**config.mk**
```make
export PLATFORM = asap7
export DESIGN_NAME = reorder_buffer
export DESIGN_NICKNAME = d
export VERILOG_FILES = /design/src/rtl/reorder_buffer.sv
export SDC_FILE = /design/constraint.sdc
export NUM_CORES = 1
export LEC_CHECK = 0
export BUFFER_PORTS_ARGS = -buffer_cell BUFx3_ASAP7_75t_R
export CAP_MARGIN = 20
export CORE_MARGIN = 2
export CORE_UTILIZATION = 45
export CORNER = TC
export DETAILED_ROUTE_END_ITERATION = 10
export MAX_ROUTING_LAYER = M5
export PLACE_DENSITY_LB_ADDON = 0.3
export SLEW_MARGIN = 20
export SYNTH_ARGS = -nofsm -noshare
export SYNTH_HDL_FRONTEND = slang
export SYNTH_SLANG_ARGS = --single-unit
```
**constraint.sdc**
```tcl
# times in ps, capacitances in fF
create_clock -name clk -period 240 [get_ports clk]
set_clock_uncertainty 5 [all_clocks]
set_input_delay 24 -clock clk [delete_from_list [all_inputs] [get_ports clk]]
set_output_delay 24 -clock clk [all_outputs]
set_load 2 [all_outputs]
```
**src/rtl/reorder_buffer.sv**
```systemverilog
// Circular reorder buffer: in-order ID allocation, out-of-order writeback, in-order commit.
// Optional ROB_WB_FORWARD_EN shows a writeback in the available vector combinationally in the same cycle.
module reorder_buffer #(
  parameter int ID_SIZE          = 2,
  parameter int REG_ADDRESS_SIZE = 5,
  parameter int REGISTER_SIZE    = 32,
  localparam int DEPTH = 1 << ID_SIZE,
  localparam int UW    = REG_ADDRESS_SIZE + ID_SIZE + 2,
  localparam int AW    = REGISTER_SIZE + REG_ADDRESS_SIZE + ID_SIZE + 2
) (
  input  logic                        clk,
  input  logic                        reset,
  input  logic                        flush,
  input  logic                        alloc_valid,
  output logic                        alloc_ready,
  input  logic [REG_ADDRESS_SIZE-1:0] alloc_addr,
  input  logic                        alloc_writes_reg,
  output logic [ID_SIZE-1:0]          alloc_id,
  input  logic                        wb_valid,
  input  logic [ID_SIZE-1:0]          wb_id,
  input  logic [REGISTER_SIZE-1:0]    wb_value,
  output logic                        commit_valid,
  output logic [REG_ADDRESS_SIZE-1:0] commit_addr,
  output logic                        commit_writes_reg,
  output logic [REGISTER_SIZE-1:0]    commit_value,
  output logic [ID_SIZE-1:0]          tail,
  output logic [DEPTH*UW-1:0]         unavailable,
  output logic [DEPTH*AW-1:0]         available
);

  logic                        valid_q  [DEPTH];
  logic                        ready_q  [DEPTH];
  logic                        writes_q [DEPTH];
  logic [REG_ADDRESS_SIZE-1:0] addr_q   [DEPTH];
  logic [REGISTER_SIZE-1:0]    value_q  [DEPTH];
  logic [ID_SIZE-1:0]          head_q, tail_q;
  logic [ID_SIZE:0]            count_q;

  logic do_alloc, do_wb;

  assign alloc_ready       = (count_q != (ID_SIZE+1)'(DEPTH));
  assign do_alloc          = alloc_valid && alloc_ready;
  assign do_wb             = wb_valid && valid_q[wb_id] && !ready_q[wb_id];
  assign commit_valid      = valid_q[head_q] && ready_q[head_q];
  assign commit_addr       = addr_q[head_q];
  assign commit_writes_reg = writes_q[head_q];
  assign commit_value      = value_q[head_q];
  assign alloc_id          = tail_q;
  assign tail              = tail_q;

  // Payload fields are cleared along with the valid bits so commit outputs read 0 after reset.
  always_ff @(posedge clk) begin
    if (reset || flush) begin
      head_q  <= '0;
      tail_q  <= '0;
      count_q <= '0;
      for (int i = 0; i < DEPTH; i++) begin
        valid_q[i]  <= 1'b0;
        ready_q[i]  <= 1'b0;
        writes_q[i] <= 1'b0;
        addr_q[i]   <= '0;
        value_q[i]  <= '0;
      end
    end else begin
      if (do_wb) begin
        ready_q[wb_id] <= 1'b1;
        value_q[wb_id] <= wb_value;
      end
      if (commit_valid) begin
        valid_q[head_q] <= 1'b0;
        head_q          <= head_q + ID_SIZE'(1);
      end
      // Allocation and commit never target the same slot: that needs the buffer full or empty.
      if (do_alloc) begin
        valid_q[tail_q]  <= 1'b1;
        ready_q[tail_q]  <= 1'b0;
        writes_q[tail_q] <= alloc_writes_reg;
        addr_q[tail_q]   <= alloc_addr;
        tail_q           <= tail_q + ID_SIZE'(1);
      end
      case ({do_alloc, commit_valid})
        2'b10:   count_q <= count_q + (ID_SIZE+1)'(1);
        2'b01:   count_q <= count_q - (ID_SIZE+1)'(1);
        default: count_q <= count_q;
      endcase
    end
  end

  for (genvar i = 0; i < DEPTH; i++) begin : g_export
    localparam logic [ID_SIZE-1:0] SLOT_ID = ID_SIZE'(i);
    logic fwd_hit;
`ifdef ROB_WB_FORWARD_EN
    assign fwd_hit = wb_valid && (wb_id == SLOT_ID) && valid_q[i] && !ready_q[i];
`else
    assign fwd_hit = 1'b0;
`endif
    assign unavailable[i*UW +: UW] = {addr_q[i], writes_q[i], SLOT_ID,
                                      valid_q[i] && !ready_q[i] && !fwd_hit};
    assign available[i*AW +: AW]   = {fwd_hit ? wb_value : value_q[i], addr_q[i], writes_q[i],
                                      SLOT_ID, (valid_q[i] && ready_q[i]) || fwd_hit};
  end

endmodule

```
**Word level (Yosys, flattened, before mapping)**

Memory sizes are Yosys's and may differ from the RTL's. A register that Yosys moved wholly into a read port is not among the register bits.
Cells that the tools add are included.

- Eq/ne operators: 3
- Add/sub/neg operators: 4
- Reductions and logical operators: 26
- Muxes and demuxes: 43

Operators by type and width:

| kind | number |
|---|---|
| $mux W2 | 17 |
| $mux W32 | 1 |
| $reduce_or A32 Y1 | 1 |
| $mux W1 | 23 |
| $logic_and A1 B1 Y1 | 12 |
| $pmux W3 S2 | 1 |
| $logic_not A1 Y1 | 5 |
| $mux W5 | 1 |
| $reduce_or A1 Y1 | 5 |
| $reduce_or A5 Y1 | 1 |
| $add A2 B1 Y2 const B | 2 |
| $add A3 B1 Y3 const B | 1 |
| $ne A3 B3 Y1 const B | 1 |
| $sub A3 B1 Y3 const B | 1 |
| $eq A2 B1 Y1 const B | 1 |
| $eq A2 B2 Y1 const B | 1 |
| $reduce_bool A2 Y1 | 1 |
| $logic_or A1 B1 Y1 | 1 |

- Flip-flop bits (word level): 7
- Output and inout bits: 244
- Bits of input ports: 45
- Memories kept: 5
- Bits in writable memories: 160
- Word-level logic and storage cells: 84

Memories:

| name | depth | width | read ports | clocked after memory_dff | write ports | RTL line | RTL |
|---|---|---|---|---|---|---|---|
| value_q | 4 | 32 | 5 | 1 | 4 | 35 | `logic [REGISTER_SIZE-1:0] value_q [DEPTH];` |
| addr_q | 4 | 5 | 5 | 1 | 4 | 34 | `logic [REG_ADDRESS_SIZE-1:0] addr_q [DEPTH];` |
| ready_q | 4 | 1 | 6 | 1 | 4 | 32 | `logic ready_q [DEPTH];` |
| valid_q | 4 | 1 | 6 | 1 | 4 | 31 | `logic valid_q [DEPTH];` |
| writes_q | 4 | 1 | 5 | 1 | 4 | 33 | `logic writes_q [DEPTH];` |

**Longest topological paths before layout**

An unclocked memory read counts as a cell.

- Word-level depth: 8
- Depth in mapped cells: 8
- Mapped depth without buffers: 6

**Worst setup path before layout**

OpenSTA, ideal clock, no wires.

- Kind: reg-to-reg
- From: reg (tool-made name)
- To: reg (tool-made name)
- Period minus slack after synthesis: 276.2 ps
- Data required time: 214.4 ps
- Cell stages (with the launch flop): 9
- Arrival: 250.6 ps
- Library setup time: 20.6 ps
- Path slack: -36.2 ps
- Path buffers: 2
- Cells stage by stage: DFFHQNx1 > BUFx6f > OR3x1 > OA211x2 > OR2x2 > BUFx6f > INVx4 > AO21x1 > AND3x2

==> results.md <==
- Status: complete, but fails checks
- Failing checks: negative setup slack
- NumNets Final: 1505
- VDD IR-drop max: roughly 4.8 mV
- Ys async rst share: 0%
- LEAKAGE: around 210 nW
- Average instance area after synthesis: 0.115 µm²
- Routed vias: 11000
- Remaining Overflow, GRT: 0
- Top_reg_cell synth: DFFHQNx1
- Rel. slew slack: a little under three quarters
- DR WL M3: around 1.8 mm
- Leading post-synthesis cells by cell area: DFFHQNx1 41%, AO21x1 12%, INVx1 7.6%
- Starting Density: 46.2%
- Largest net degree at the start of global routing: 46
- Post-layout min period: 344 ps
- Clock transition at path regs: ~19 ps
- CTS sink count: approximately 170
- # rows: 59
- Critical Path Source Type: register
- Cell variety after synth: 27
- Register area share after synthesis: around two fifths
- Max Clock Freq: around 2900 MHz
- Die area: 410 µm²
- Final Hold Fails: 0
- Worst Setup End Kind: output port
- Max H-tree Level: 4
- Die height: around 20 µm
- Drt via density: between 6 and 7
- First-pass GRT wire length: around 5.6 mm
- Iteration-0 DRC Markers: 312
- CTS max path bufs: 2
- Worst-Skew Late Latency: approximately 86 ps
- Count of final setup violators: roughly 160
- Clk pwr share: between 40% and 50%
- TritonCTS Buffers: 17
- WL/cell: ~2.4 µm
- GP Congestion: between 0.6 and 0.7
- Routed length on M2: 1.36 mm
- Required time worst endpoint: approximately 210 ps
- Synthesized area: between 100 and 150 µm²
- Worst Tran Pin Value: approximately 93 ps
- Finished Core Util: roughly 66%
- Final WS setup: -104 ps
- First drt pass iteration count: 4
- Most numerous cell in the Yosys netlist: INVx1
- Pwr per Cell Area: between 10000 and 15000 mW/mm²
- Slew Limit Fails: 0
- GRT Resource Usage Total: between 10 and 15%
- IO Port Bufs: between 200 and 300
- Core area: roughly 260 µm²
- ANT cells: 0
- Vias in the first global route: about 10000
- Clock tree from TritonCTS: built
- CTS root buf: BUFx4
- RSZ-0062 raised after global routing: yes
- Critical Path AT: 315 ps
- Syn Inst Count: 1029
- WS Path Type: register to output port
- Tcrit/Tclk final: 143%
- Final ANT Viol Nets: 0
- DP HPWL: approximately 2.6 mm
- Final wirelength: roughly 3.8 mm
- Worst Hold Launch: wb_value[21]
- Int Power: ~1.3 mW
- Fillers: ~1300
- Synth Warn #: 1
- I/O pin total: about 290
- Register Area: 49.3 µm²
- Wire length on M4: 547 µm
- Seq pwr share: 48.1%
- DR DRC count: 0
- Net load switching power: about 0.41 mW
- Switch share: a little under a quarter
- Synth area leader: DFFHQNx1
- Crit Path Max Fanout: 7
- Share of cells above drive strength 1: between 40% and 50%
- Die W: roughly 20 µm
- Worst Hold Class: input port to register
- Yosys reg bits: about 170
- Combinational share of power: approximately 8.1%
- Top cells by instance count after synthesis: 206 x INVx1, 169 x DFFHQNx1, 158 x AO21x1
- Area of the multi-input gates: between 50 and 60 µm²
- Max Cap Viol: 0
- Total negative slack: -5359 ps
- Area delta synth->final: 42.9%
- Post-synth top area share: about two fifths
[final timing paths]
kind                                         end  slack (ps)  depth (start not counted)
worst min-delay path              value_q[3][21]           7                          5
worst max register to register        count_q[1]         -50                          7
worst min register to register    value_q[0][12]          58                          2
worst max-delay path            commit_value[20]        -104                          6
[final cells by class]
| cell class | instances | area share (%) |
|---|---|---|
| clock inverter | 9 | 0.902 |
| multi-input combinational | 540 | 31.7 |
| timing repair buffer | 509 | 27.7 |
| tap | 118 | 2.03 |
| tie | 16 | 0.412 |
| inverter | 207 | 5.44 |
| sequential | 169 | 29.0 |
| clock buffer | 22 | 2.70 |
[layer usage]
| metal | track usage (%) | vias up | part of all wire [%] |
|---|---|---|---|
| M6 | - | 0 | 0 |
| M2 | 23.1 | 5853 | 35 |
| M1 | - | 4155 | - |
| M5 | 2.71 | 0 | 4.0 |
| M3 | 20.8 | 817 | 46 |
| M7 | - | - | 0 |
| M4 | 5.18 | 156 | 14 |
[power by group through the flow]
stage | logic [mW] | clock network [mW] | registers, mW
6_report | 0.141 | 0.764 | 0.840
5_1_grt | 0.147 | 0.793 | 0.838
2_1_floorplan | 0.0508 | 0 | 0.870
4_1_cts | 0.137 | 0.768 | 0.840
3_5_place_dp | 0.0905 | 0 | 0.870
3_3_place_gp | 0.0905 | 0 | 0.870
[cell usage in the layout (no fill, tap or decap), types with 33 or more instances in the layout]
cell and count:
BUFx3 296, INVx1 198, DFFHQNx1 168, AO21x1 158, BUFx2 154, AND3x1 79
BUFx6f 48, OA211x2 44, NOR2x1 44, OR3x1 42, OAI21x1 34, NAND2x1 33
[per-stage QoR]
step	instance area (µm²)	std cells	setup WS [ps]	hold slack [ps]	power, mW
finish	170	1590	-104	7.35	1.74
global route	170	1590	-114	3.44	1.78
detailed placement	144	1375	-27.1	43.8	0.960
CTS	166	1573	-99.9	4.80	1.75
global placement	144	1375	-22.4	43.6	0.960
floorplan	120	1043	-35.4	23.5	0.920
[flip-flops by register name (all words and copies together), names as in the netlist, named ones only]
| register | flops |
|---|---|
| writes_q | 4 |
| valid_q | 4 |
| addr_q | 20 |
| ready_q | 4 |
| value_q | 128 |
| count_q | 3 |
| head_q | 2 |
| alloc_id | 2 |
[cells by family (layout without fill, tap and decap cells)]
| family | Yosys count | after routing | synth area share [%] |
|---|---|---|---|
| simple gates | 248 | 248 | 18.5 |
| flops | 169 | 169 | 41.5 |
| buf+inv | 318 | 747 | 14.6 |
| xor+xnor | 3 | 3 | 0.417 |
| compound gates | 289 | 289 | 24.9 |
| other cells | 2 | 16 | 0.0736 |
[critical path, stage by stage, from the launching register on]
cell and delay (ps):
DFFHQNx3 75, BUFx12f 26, BUFx24 29, NAND2x2 9, OA211x2 35, AO21x1 24, BUFx3 21
[what timing repair did]
action                                 CTS  global route
endpoints found under the hold margin  157             0
cloned                                   8            10
gates resized for setup                 69            73
setup endpoints to repair               93           190
setup buffers                           12             7
pin swaps                               34            20
hold buffers                           152             0
Power figures use the tool's default switching activity.
